### src/rtl/cpu_sequencer_if.sv
// Avalon-style memory bus between the sequencer (master) and the instruction/data memory (slave).
interface cpu_sequencer_if;
    logic [31:0] address;
    logic        read;
    logic        write;
    logic [31:0] writedata;
    logic        waitrequest;
    logic [31:0] readdata;

    modport master (
        output address,
        output read,
        output write,
        output writedata,
        input  waitrequest,
        input  readdata
    );

    modport slave (
        input  address,
        input  read,
        input  write,
        input  writedata,
        output waitrequest,
        output readdata
    );
endinterface

### src/rtl/cpu_sequencer.sv
// Multicycle MIPS control sequencer: FETCH/DECODE/EXEC/MEM/WRITEBACK state walk, bus handshake,
// instruction and load-data latches, retired-instruction counter and halt on PC == 0.
module cpu_sequencer #(
    parameter logic [2:0] RESET_STATE = 3'd1
) (
    input  logic                   clk,
    input  logic                   reset,
    input  logic [31:0]            pc_addr,
    input  logic [31:0]            alu_addr,
    input  logic [31:0]            store_data,
    cpu_sequencer_if.master        bus,
    output logic [2:0]             State,
    output logic [31:0]            Instruction,
    output logic [31:0]            mem_rdata,
    output logic [31:0]            instr_count,
    output logic                   active
);

    typedef enum logic [2:0] {
        StHalt      = 3'd0,
        StFetch     = 3'd1,
        StDecode    = 3'd2,
        StExec      = 3'd3,
        StMem       = 3'd4,
        StWriteback = 3'd5
    } state_e;

    state_e      state_q, state_d;
    logic [31:0] instr_q;
    logic [31:0] mem_rdata_q;
    logic [31:0] instr_count_q;
    logic        active_q;

    logic [5:0]  opcode;
    logic        is_load;
    logic        is_store;
    logic        fetch_done;
    logic        load_done;

    assign opcode   = instr_q[31:26];
    assign is_load  = (opcode >= 6'h20) && (opcode <= 6'h26);
    assign is_store = (opcode == 6'h28) || (opcode == 6'h29) || (opcode == 6'h2A) ||
                      (opcode == 6'h2B) || (opcode == 6'h2E);

    // Latch enables mirror the strobe conditions so a stalled or suppressed transfer never writes.
    assign fetch_done = (state_q == StFetch) && (pc_addr != 32'd0) && !bus.waitrequest;
    assign load_done  = (state_q == StMem) && !is_store && !bus.waitrequest;

    always_comb begin
        state_d       = state_q;
        bus.address   = 32'd0;
        bus.read      = 1'b0;
        bus.write     = 1'b0;
        bus.writedata = 32'd0;
        case (state_q)
            StFetch: begin
                if (pc_addr == 32'd0) begin
                    state_d = StHalt;
                end else begin
                    bus.read    = 1'b1;
                    bus.address = pc_addr;
                    if (!bus.waitrequest) begin
                        state_d = StDecode;
                    end
                end
            end
            StDecode: state_d = StExec;
            StExec:   state_d = (is_load || is_store) ? StMem : StWriteback;
            StMem: begin
                bus.address = alu_addr;
                if (is_store) begin
                    bus.write     = 1'b1;
                    bus.writedata = store_data;
                end else begin
                    bus.read = 1'b1;
                end
                if (!bus.waitrequest) begin
                    state_d = StWriteback;
                end
            end
            StWriteback: state_d = StFetch;
            StHalt:      state_d = StHalt;
            default:     state_d = StFetch;
        endcase
        // The state register already holds FETCH during reset; keep the bus quiet until release.
        if (!reset) begin
            bus.address   = 32'd0;
            bus.read      = 1'b0;
            bus.write     = 1'b0;
            bus.writedata = 32'd0;
        end
    end

    always_ff @(posedge clk or negedge reset) begin
        if (!reset) begin
            state_q       <= state_e'(RESET_STATE);
            instr_q       <= 32'd0;
            mem_rdata_q   <= 32'd0;
            instr_count_q <= 32'd0;
            active_q      <= 1'b1;
        end else begin
            state_q  <= state_d;
            active_q <= (state_d != StHalt);
            if (fetch_done) begin
                instr_q <= bus.readdata;
            end
            if (load_done) begin
                mem_rdata_q <= bus.readdata;
            end
            if (state_q == StWriteback) begin
                instr_count_q <= instr_count_q + 32'd1;
            end
        end
    end

    assign State       = state_q;
    assign Instruction = instr_q;
    assign mem_rdata   = mem_rdata_q;
    assign instr_count = instr_count_q;
    assign active      = active_q;

endmodule
### src/flat_wrapper.sv
// flat-port wrapper written by rule: the top's interface ports become plain ports
module cpu_sequencer_flat 
#(
    parameter logic [2:0] RESET_STATE = 3'd1
)
  (clk, reset, pc_addr, alu_addr, store_data, State, Instruction, mem_rdata, instr_count, active, bus_address, bus_read, bus_write, bus_writedata, bus_waitrequest, bus_readdata);
  cpu_sequencer_if bus_i ();
  input  logic clk;
  input  logic reset;
  input  logic [31:0] pc_addr;
  input  logic [31:0] alu_addr;
  input  logic [31:0] store_data;
  output logic [2:0] State;
  output logic [31:0] Instruction;
  output logic [31:0] mem_rdata;
  output logic [31:0] instr_count;
  output logic active;
  output wire logic [$bits(bus_i.address)-1:0] bus_address;
  output wire logic [$bits(bus_i.read)-1:0] bus_read;
  output wire logic [$bits(bus_i.write)-1:0] bus_write;
  output wire logic [$bits(bus_i.writedata)-1:0] bus_writedata;
  input wire logic [$bits(bus_i.waitrequest)-1:0] bus_waitrequest;
  input wire logic [$bits(bus_i.readdata)-1:0] bus_readdata;
  assign bus_address = bus_i.address;
  assign bus_read = bus_i.read;
  assign bus_write = bus_i.write;
  assign bus_writedata = bus_i.writedata;
  assign bus_i.waitrequest = bus_waitrequest;
  assign bus_i.readdata = bus_readdata;
  cpu_sequencer #(.RESET_STATE(RESET_STATE)) u_core (.clk(clk), .reset(reset), .pc_addr(pc_addr), .alu_addr(alu_addr), .store_data(store_data), .bus(bus_i), .State(State), .Instruction(Instruction), .mem_rdata(mem_rdata), .instr_count(instr_count), .active(active));
endmodule
### config.mk
export PLATFORM = ihp-sg13g2
export DESIGN_NAME = cpu_sequencer_flat
export DESIGN_NICKNAME = d
export VERILOG_FILES = /design/src/rtl/cpu_sequencer_if.sv /design/src/rtl/cpu_sequencer.sv /design/src/flat_wrapper.sv
export SDC_FILE = /design/constraint.sdc
export NUM_CORES = 1
export LEC_CHECK = 0
export BUFFER_PORTS_ARGS = -buffer_cell sg13g2_buf_2
export CORE_UTILIZATION = 35
export CTS_CLUSTER_DIAMETER = 200
export DETAILED_ROUTE_END_ITERATION = 10
export RECOVER_POWER = 100
export SYNTH_ARGS = -nofsm -noshare
export SYNTH_HDL_FRONTEND = slang
export SYNTH_SLANG_ARGS = --single-unit
### constraint.sdc
create_clock -name clk -period 2.1 [get_ports clk]
set_input_delay 0.525 -clock clk [delete_from_list [all_inputs] [get_ports clk]]
set_output_delay 0.525 -clock clk [all_outputs]
set_load 0.1 [all_outputs]
# Word-level counts from Yosys, hierarchy flattened
# Cells that the tools add are included.
[classes]
add_sub_neg = 1
n_eq_ne = 10
reduce_logical = 16
magnitude_cmp = 2
n_mux = 18
[op_table]
columns = ["cell", "n"]
rows = [
  ["two-way mux 32 bit", 5],
  ["case mux 32 bit (2 select lines)", 1],
  ["adder 32 x 1 -> 32 bit (second input constant)", 1],
  ["zero test 32 bit", 1],
  ["nonzero test 32 bit", 1],
  ["== test 6 bit (second input constant)", 5],
  ["case mux 3 bit (5 select lines)", 1],
  ["two-way mux 3 bit", 3],
  ["two-way mux 1 bit", 7],
  ["== test 3 x 2 -> 1 bit (second input constant)", 2],
  ["== test 3 bit (second input constant)", 2],
  ["greater-or-equal comparator 6 bit (second input constant)", 1],
  ["<= comparator 6 bit (second input constant)", 1],
  ["logical AND 1 bit", 5],
  ["logical OR 1 bit", 5],
  ["== test 3 x 1 -> 1 bit (second input constant)", 1],
  ["zero test 3 bit", 1],
  ["nonzero test 3 bit", 1],
  ["zero test 1 bit", 2],
  ["case mux 1 bit (2 select lines)", 1],
]
[word_totals]
out_inout_bits = 166
input_bits = 131
register_bits = 100
elab_cells = 52

# Longest topological paths before layout
# Gate-level depths: netlist of the first run.
[logic_depth]
depth_word = 9
depth_mapped = 7
mapped_depth_nobuf = 5

# Worst setup path after synthesis of the first run
# Ideal clock, no wire load.
[synth_timing]
path_kind = "reg2out"
from = "register u_core.state_q[2] (netlist: u_core.State[2])"
to = "output bus_writedata[22]"
stages_incl_launch_ff = 8
n_path_buf = 3
required_time_ps = 1575
t_arrival_ps = 1930
slack_ps = -355
cell_sequence = "dfrbpq_1 -> buf_8 -> nand3b_1 -> nor2_2 -> and2_1 -> buf_2 -> buf_1 -> and2_1"
[synth_between]
elab_chain_len = 3
[synth_rtl]
columns = ["element", "line_no", "rtl"]
rows = [
  ["start: declaration", "cpu_sequencer.sv:28", "state_e state_q, state_d;"],
  ["start signal: assignment", "cpu_sequencer.sv:96", "state_q <= state_e'(RESET_STATE);"],
  ["start signal: assignment", "cpu_sequencer.sv:102", "state_q <= state_d;"],
  ["== test 3 bit", "cpu_sequencer.sv:55", "case (state_q)"],
  ["two-way mux 32 bit", "cpu_sequencer.sv:55", ""],
  ["two-way mux 32 bit", "cpu_sequencer.sv:86", "if (!reset) begin"],
  ["end: declaration", "flat_wrapper.sv:21", "output wire logic [$bits(bus_i.writedata)-1:0] bus_writedata;"],
]
# Every way passes these cells.

# Worst setup path after layout of the first run
[layout_timing]
from = "input pc_addr[19]"
to = "output bus_read"
[layout_between]
elab_chain_len = 4
[layout_rtl]
columns = ["element", "line_no", "rtl"]
rows = [
  ["start: declaration", "flat_wrapper.sv:10", "input logic [31:0] pc_addr;"],
  ["zero test 32 bit", "cpu_sequencer.sv:57", "if (pc_addr == 32'd0) begin"],
  ["two-way mux 1 bit", "cpu_sequencer.sv:57", ""],
  ["case mux 1 bit (2 select lines)", "cpu_sequencer.sv:55", ""],
  ["two-way mux 1 bit", "cpu_sequencer.sv:86", ""],
  ["end: declaration", "flat_wrapper.sv:19", "output wire logic [$bits(bus_i.read)-1:0] bus_read;"],
]
# Every way passes these cells.

==> impl_metrics.yaml, run 1 <==
sta:
  max_freq_mhz: 499
  finalCritPeriodShare_pct: 95.4
  whs_ps: 282
  relSlewSlack_pct: 76.5
  fin_crit_ps: 2000
  tns_ps: 0
  setup_ws_ps: 96.9
  drv_fanout: 1
  fin_skew_ps: 5.44
  slew_viol_final: 0
  hold_violations: 0
  setup_viol: 0
  rsz0062_at_grt: "false"
  tightestPinTransition_ps: 590
clock_network:
  clock-root-buffer: "buf_8"
  cts_tree: "done"
  clk_pin_slew_ps: 30
  hold_buffers: 0
  numCtsBuffers: 17
  cts.htree.levels: 4
  clockBufferDepth: 2
  clock_latency_ps: 290
  clock_sinks: 100
placement:
  place_area_um2: 13700
  place_congestion: 0.571
  dp_slack_ps: 69.4
  io_buffers: 296
  place_hpwl_um: 23000
  placed_cells: 726
logic_synthesis:
  ys_warn_count: 1
  ys_ff_latch: 100
  syn_avg_cell_area_um2: 20.8
  syn-cell-area_um2: 8540
  seq_area_frac_synth_pct: 57.3
  syn_inst: 410
  synth.distinct_cells: 30
  synth_nets: 541
critical_path:
  crit_slowest_cell: "buf_2"
  critical_path.endpoint_type: "output port"
  cp_cell_sequence: "buf_2 -> nor4_1 -> nand4_1 -> buf_1 -> o21ai_1 -> a21oi_1 -> buf_2"
  worst_ep_arrival_time_ps: 1480
  path_buf_inv: 3
  cp-start-kind: "input pin"
  slowest_delay_ps: 210
  critPathMaxFanout: 2
  critPathMostFrequentCell: "buf_2"
  cp_top_family: "buffers and inverters"
  crit_required_ps: 1570
  crit_type: "in2out"
routing:
  routed_wl_um: 26900
  ant_nets: 0
  drtIter0Drc: 245
  drc_errors: 0
  vias: 4416
  via_per_inst: 5.80
  wl_per_cell_um: 35.3
  first_pass_iters: 4
cells_and_area:
  drive_gt1_share_pct: 30.9
  antenna_cells: 0
  syn2layout_area_growth_pct: 59.9
  fillers: 1258
  fin_area_um2: 13700
  final_cell_mix: "144 x buf_1, 136 x buf_2, 98 x dfrbpq_1"
  final_common_cell: "buf_1"
  fin_nets: 882
  fin_cells: 761
flow_run:
  drv_cap: 0
floorplanning:
  rows: 40
  dieArea_um2: 36600
  core_area_um2: 23500
  die_w_um: 191
  n_tap_cell: 0
  start_util_pct: 36.3
  dieHeight_um: 191
  pin_count: 297
status:
  violations: "fanout limit"
  status: "finished with violations"
power_and_ir_drop:
  leakage_nw: 753
  p_per_area_nw_per_um2: 741
  ir_worst_vdd_uv: 10500
min_path:
  hold_class: "reg2reg"
global_routing:
  antenna_found_initial: 0
  grtUsageTotal_pct: 9.60
  overflow: 0
  grt_first_pass_wirelength_um: 38300
  grt_max_degree: 17
  first_global_vias: 4717
cell type report:
type	count	area, µm²	area share (%)
Multi-Input combinational cell	247	3140	23.0
Sequential cell	100	4900	35.9
Clock buffer	17	749	5.48
Clock inverter	12	65.3	0.478
Timing Repair Buffer	347	4600	33.7
Inverter	38	207	1.51
cells by family after synthesis:
group | Yosys count | share of synthesized area, %
buffers and inverters | 63 | 6.10
XOR/XNOR | 32 | 5.44
multiplexers | 65 | 13.8
AO/OA/AOI/OAI | 39 | 4.87
AND/OR/NAND/NOR | 111 | 12.4
flip-flops | 100 | 57.3
timing repair:
action / in CTS / in global routing
setup buffers: 0 / 6
setup endpoints to repair: 1 / 33
hold endpoints to repair: 0 / 0
pin swaps: 0 / 2
gates resized for setup: 1 / 5
final timing paths:
| check | start | endpoint | slack (ps) | cells after the start |
|---|---|---|---|---|
| hold / removal | u_core.instr_count[31] | u_core.instr_count[31] | 280 | 1 |
| setup / recovery | pc_addr[19] | bus_read | 100 | 7 |
| setup reg to reg | u_core.State[0] | u_core.mem_rdata[3] | 340 | 5 |
| min in group asynchronous | reset | u_core.instr_count[2] | 570 | 2 |
| max in group asynchronous | reset | u_core.mem_rdata[3] | 540 | 6 |
| hold reg to reg | u_core.instr_count[31] | u_core.instr_count[31] | 280 | 1 |
sequential cells by signal, summed over array words and instances, names as in the netlist:
signal and cells:
u_core.Instruction 32, u_core.instr_count 32, u_core.mem_rdata 32, u_core.State 3, u_core.active 1
worst register-to-register path, stage delays in order (launching register included):
cell      delay, ps
dfrbpq_1        250
nand3b_1        200
or2_1           160
nor2_1          460
buf_1           330
mux2_1          220
report_power, final:
group	total (mW)	switching (mW)	internal [mW]
Sequential	3.79	0.283	3.51
Combinational	4.61	3.48	1.13
Clock	1.72	0.563	1.16
Total	10.1	4.33	5.80
synth_stat cells, drive strengths merged:
cell | instances | area share, %
dfrbpq | 100 | 57
nor2 | 11 | 1.1
or2 | 3 | 0.32
or4 | 1 | 0.17
nand4 | 12 | 1.5
xor2 | 8 | 1.4
nor3 | 8 | 0.85
xnor2 | 24 | 4.1
nor4 | 10 | 1.4
buf | 25 | 3.7
nand2 | 10 | 0.85
nand2b | 2 | 0.21
a22oi | 32 | 4.1
a21oi | 4 | 0.42
a221oi | 1 | 0.17
and2 | 36 | 3.8
mux2 | 65 | 14
nand3 | 10 | 1.1
nand3b | 4 | 0.59
o21ai | 2 | 0.21
inv | 38 | 2.4
and4 | 2 | 0.34
nor2b | 2 | 0.21
per-stage QoR:
stage / power [mW] / utilization (%)
detailed placement: 8.83 / 58.2
global route: 10.5 / 58.1
CTS: 10.6 / 61.7
floorplan: 7.34 / -
finish: 10.1 / 58.1
global placement: 8.76 / 58.2
layer usage:
metal	GRT usage, %	part of all wire [%]	wire, µm
Metal5	0	0.30	82
Metal4	0.110	2.2	589
Metal3	14.2	40	10700
Metal2	25.3	58	15600
Power figures use the tool's default switching activity.
==> run 2: changes to the inputs <==
- REMOVE_ABC_BUFFERS: default -> 1
==> run 2 against run 1 <==
Clock-buffer cell count stayed put; combinational power up 4%; critical path depth decreased by 1; maximum frequency down 1.0%; final cell count down 0.39%; worst setup slack got worse by 21 ps; die area stayed put; first-iteration DRC count is 26% lower; routed wire length shrank 8.0%; the flow still finishes with violations (fanout limit).
==> impl_metrics.yaml, run 2 (same netlist as run 1, synthesis figures left out) <==
clock_network:
  numCtsBuffers: 17
  hold_buffers: 0
  clockBufferDepth: 2
  clock_sinks: 100
  clk_pin_slew_ps: 30
  clock_latency_ps: 300
  clock-root-buffer: "buf_8"
  cts_tree: "done"
  cts.htree.levels: 4
power_and_ir_drop:
  finalPower_mw: 10.3
  leakage_nw: 750
  p_per_area_nw_per_um2: 733
  ir_worst_vdd_uv: 17100
floorplanning:
  dieArea_um2: 36600
  dieHeight_um: 191
  core_area_um2: 23500
  die_w_um: 191
  start_util_pct: 36.3
  pin_count: 297
  n_tap_cell: 0
  rows: 40
critical_path:
  path_buf_inv: 2
  cp-start-kind: "input pin"
  cp_top_family: "simple AND/OR/NAND/NOR gates"
  worst_ep_arrival_time_ps: 1500
  crit_type: "in2out"
  crit_required_ps: 1570
  worst_r2r_path_depth: 5
  critPathMaxFanout: 2
  r2r_end: "u_core.instr_count[20]"
  reg2reg_slack_ps: 350
  crit_slowest_cell: "nand4_1"
  slowest_delay_ps: 210
  r2r_start: "u_core.State[1]"
  critical_path.endpoint_type: "output port"
  cp_cell_sequence: "buf_2 -> nor4_1 -> nand4_1 -> o21ai_1 -> a21oi_1 -> buf_16"
sta:
  setup_viol: 0
  fin_crit_ps: 2020
  slew_viol_final: 0
  fin_skew_ps: 12.5
  drv_fanout: 1
  max_freq_mhz: 494
  hold_violations: 0
  tightestPinTransition_ps: 606
  relSlewSlack_pct: 75.8
  rsz0062_at_grt: "true"
  finalCritPeriodShare_pct: 96.4
global_routing:
  antenna_found_initial: 0
  overflow: 0
  first_global_vias: 4493
  grt_max_degree: 17
  grtUsageTotal_pct: 8.95
  grt_first_pass_wirelength_um: 35900
routing:
  drtIter0Drc: 182
  routed_wl_um: 24700
  via_per_inst: 5.55
  wl_per_cell_um: 32.6
  first_pass_iters: 4
  vias: 4210
  drc_errors: 0
  ant_nets: 0
flow_run:
  drv_cap: 0
cells_and_area:
  fin_nets: 879
  syn2layout_area_growth_pct: 64.1
  final_util_pct: 59.6
  drive_gt1_share_pct: 29.3
  fin_cells: 758
  antenna_cells: 0
  final_cell_mix: "141 x buf_1, 137 x buf_2, 100 x dfrbpq_1"
  final_common_cell: "buf_1"
placement:
  placed_cells: 725
  place_hpwl_um: 21300
  place_congestion: 0.656
  io_buffers: 296
min_path:
  hold_class: "reg2reg"
  min_to: "u_core.instr_count[31]"
  hold_path_depth: 1
  holdCritStartpoint: "u_core.instr_count[31]"
status:
  status: "finished with violations"
  violations: "fanout limit"
## run 2: metrics by stage
step | setup slack [ps] | hold slack [ps] | cell area, µm² | setup TNS (ps)
floorplan | -723 | 353 | 8230 | -24460
global placement | 55.7 | 274 | 13800 | 0
detailed placement | 22.5 | 282 | 13800 | 0
CTS | 21.9 | 291 | 14600 | 0
global route | -40.9 | 301 | 14000 | -240
finish | 76.4 | 281 | 14000 | 0
## run 2: where the power goes
| part | switching [mW] | total [mW] | internal, mW |
|---|---|---|---|
| logic | 3.52 | 4.80 | 1.28 |
| clock network | 0.567 | 1.72 | 1.16 |
| registers | 0.245 | 3.75 | 3.50 |
| total | 4.33 | 10.3 | 5.94 |
## run 2: worst max path at each step
stage,from,cells after the start,end,slack (ps)
after floorplan,u_core.State[2],4,bus_writedata[0],-720
after global placement,pc_addr[10],6,bus_read,60
after detailed placement,pc_addr[2],6,bus_read,20
after CTS,pc_addr[2],6,bus_read,20
after global routing,pc_addr[2],6,bus_read,-40
final,pc_addr[14],6,bus_read,80
## run 2: layer usage
layer	routed length (µm)	global-route usage, %	vias up	part of all wire, %
Metal1	-	-	2181	-
Metal2	13800	23.0	1954	56
Metal3	10600	13.8	75	43
Metal4	303	0	0	1.2
Metal5	0	0	-	0
## run 2: area by class of cell
type                            count  area [µm²]
Clock buffer                       17         749
Clock inverter                     12        65.3
Fill cell                        1197        9490
Inverter                           38         207
Multi-Input combinational cell    247        3110
Sequential cell                   100        4900
Timing Repair Buffer              344        4990
## run 2: timing repair
item                       4_1_cts  5_1_grt
hold endpoints to repair         0        0
pin swaps                        0        3
setup endpoints to repair       24       32
gates resized for setup          2        4
setup buffers                    0        4
==> run 3: changes to the inputs <==
==> constraint.sdc (replaced) <==
create_clock -name clk -period 2.1 [get_ports clk]
set_input_delay 0.21 -clock clk [delete_from_list [all_inputs] [get_ports clk]]
set_output_delay 0.21 -clock clk [all_outputs]
set_load 0.1 [all_outputs]
==> run 3 against run 2 <==
The flow still finishes with violations (fanout limit); final cell count down 0.92%; clock-buffer cell count is the same; design area shrank 14%; clock skew down 4.0 ps; sequential share of layout area increased by 5.7 points; clock power is essentially flat; largest power group unchanged.
==> impl_metrics.yaml, run 3 (same netlist as run 1, synthesis figures left out) <==
floorplanning:
  core_area_um2: 23500
  dieHeight_um: 191
  dieArea_um2: 36600
  n_tap_cell: 0
  start_util_pct: 36.3
  rows: 40
  die_w_um: 191
  pin_count: 297
cells_and_area:
  final_cell_mix: "159 x buf_2, 156 x buf_1, 100 x dfrbpq_1"
  regArea_um2: 4900
  fillers: 1402
  fin_cells: 751
  drive_gt1_share_pct: 26.9
  syn2layout_area_growth_pct: 41.1
  fin_area_um2: 12100
  final_util_pct: 51.3
  multi_input_area_um2: 3120
  final_common_cell: "buf_2"
  antenna_cells: 0
  fin_nets: 872
clock_network:
  cts_resized: 0
  clock_sinks: 100
  cts_setup_buffers: 0
  clock-root-buffer: "buf_8"
  numCtsBuffers: 17
  cts_tree: "done"
  clockBufferDepth: 2
  clock_latency_ps: 300
  clk_pin_slew_ps: 30
  hold_buffers: 0
  cts.htree.levels: 4
critical_path:
  critical_path.endpoint_type: "output port"
  worst_r2r_path_depth: 6
  critPathMaxFanout: 8
  r2r_start: "u_core.State[0]"
  critPathLaunch: "u_core.State[2]"
  reg2reg_slack_ps: 390
  worst_ep_arrival_time_ps: 1720
  crit_required_ps: 1890
  crit_type: "reg2out"
  r2r_end: "u_core.instr_count[28]"
  cp-endpoint: "bus_address[3]"
  cp-start-kind: "register"
sta:
  hold_violations: 0
  relSlewSlack_pct: 81.9
  drv_fanout: 1
  rsz0062_at_grt: "false"
  setup_viol: 0
  tightestPinTransition_ps: 454
  fin_skew_ps: 8.57
  slew_viol_final: 0
  finalCritPeriodShare_pct: 92.0
  whs_ps: 100
  fin_crit_ps: 1930
  max_freq_mhz: 518
routing:
  first_pass_iters: 4
  dr_wl_metal3_um: 10700
  top_layer_used: "Metal4"
  metal4_length_um: 417
  ant_nets: 0
  wl_metal2_um: 14000
  via_per_inst: 5.57
  drc_errors: 0
  drtIter0Drc: 165
  routed_wl_um: 25100
  vias: 4186
  wl_per_cell_um: 33.5
global_routing:
  grtUsageTotal_pct: 9.04
  overflow: 0
  antenna_found_initial: 0
  grt_max_degree: 17
  grt_first_pass_wirelength_um: 36100
  first_global_vias: 4526
min_path:
  hold_path_depth: 2
  hold_class: "in2reg"
placement:
  place_area_um2: 13000
  io_buffers: 296
  place_hpwl_um: 21400
  place_congestion: 0.677
  placed_cells: 722
power_and_ir_drop:
  finalPower_mw: 9.81
  p_per_area_nw_per_um2: 814
  ir_worst_vdd_uv: 10400
  leakage_nw: 790
status:
  violations: "fanout limit"
  status: "finished with violations"
flow_run:
  drv_cap: 0
run 3: critical path, cell delays in order (launching register included):
cell	delay [ps]
dfrbpq_1	200
buf_1	120
nor3_1	180
and2_1	210
buf_1	170
buf_1	190
a22oi_1	90
inv_1	50
buf_2	220
run 3: metrics by stage:
| step | TNS [ps] | worst slack (ps) |
|---|---|---|
| finish | 0 | 169 |
| global route | 0 | 10.2 |
| CTS | 0 | 111 |
| detailed placement | 0 | 335 |
| global placement | 0 | 369 |
| floorplan | -13050 | -408 |
run 3: final cells by class:
| class | count | share of cell area, % |
|---|---|---|
| sequential | 100 | 40.6 |
| multi-input combinational | 247 | 25.9 |
| timing repair buffer | 337 | 25.0 |
| clock buffer | 17 | 6.22 |
| inverter | 38 | 1.72 |
| clock inverter | 12 | 0.542 |
run 3: worst min-delay path by stage:
stage                                 startpoint                     end  slack (ps)
after floorplan                  bus_waitrequest         u_core.State[0]         290
after global placement    u_core.instr_count[31]  u_core.instr_count[31]         270
final                            bus_waitrequest         u_core.State[0]         100
after global routing            bus_readdata[10]    u_core.mem_rdata[10]          80
after CTS                        bus_readdata[0]   u_core.Instruction[0]          90
after detailed placement  u_core.instr_count[31]  u_core.instr_count[31]         280
run 3: power breakdown:
part / switching, mW / internal [mW]
registers: 0.252 / 3.50
clock network: 0.567 / 1.16
logic: 3.45 / 0.881
run 3: per-layer routing:
metal   GRT usage, %  vias up
Metal1             -     2157
Metal2          23.6     1963
Metal3          13.5       66
Metal4         0.183        0
Metal5             0        -
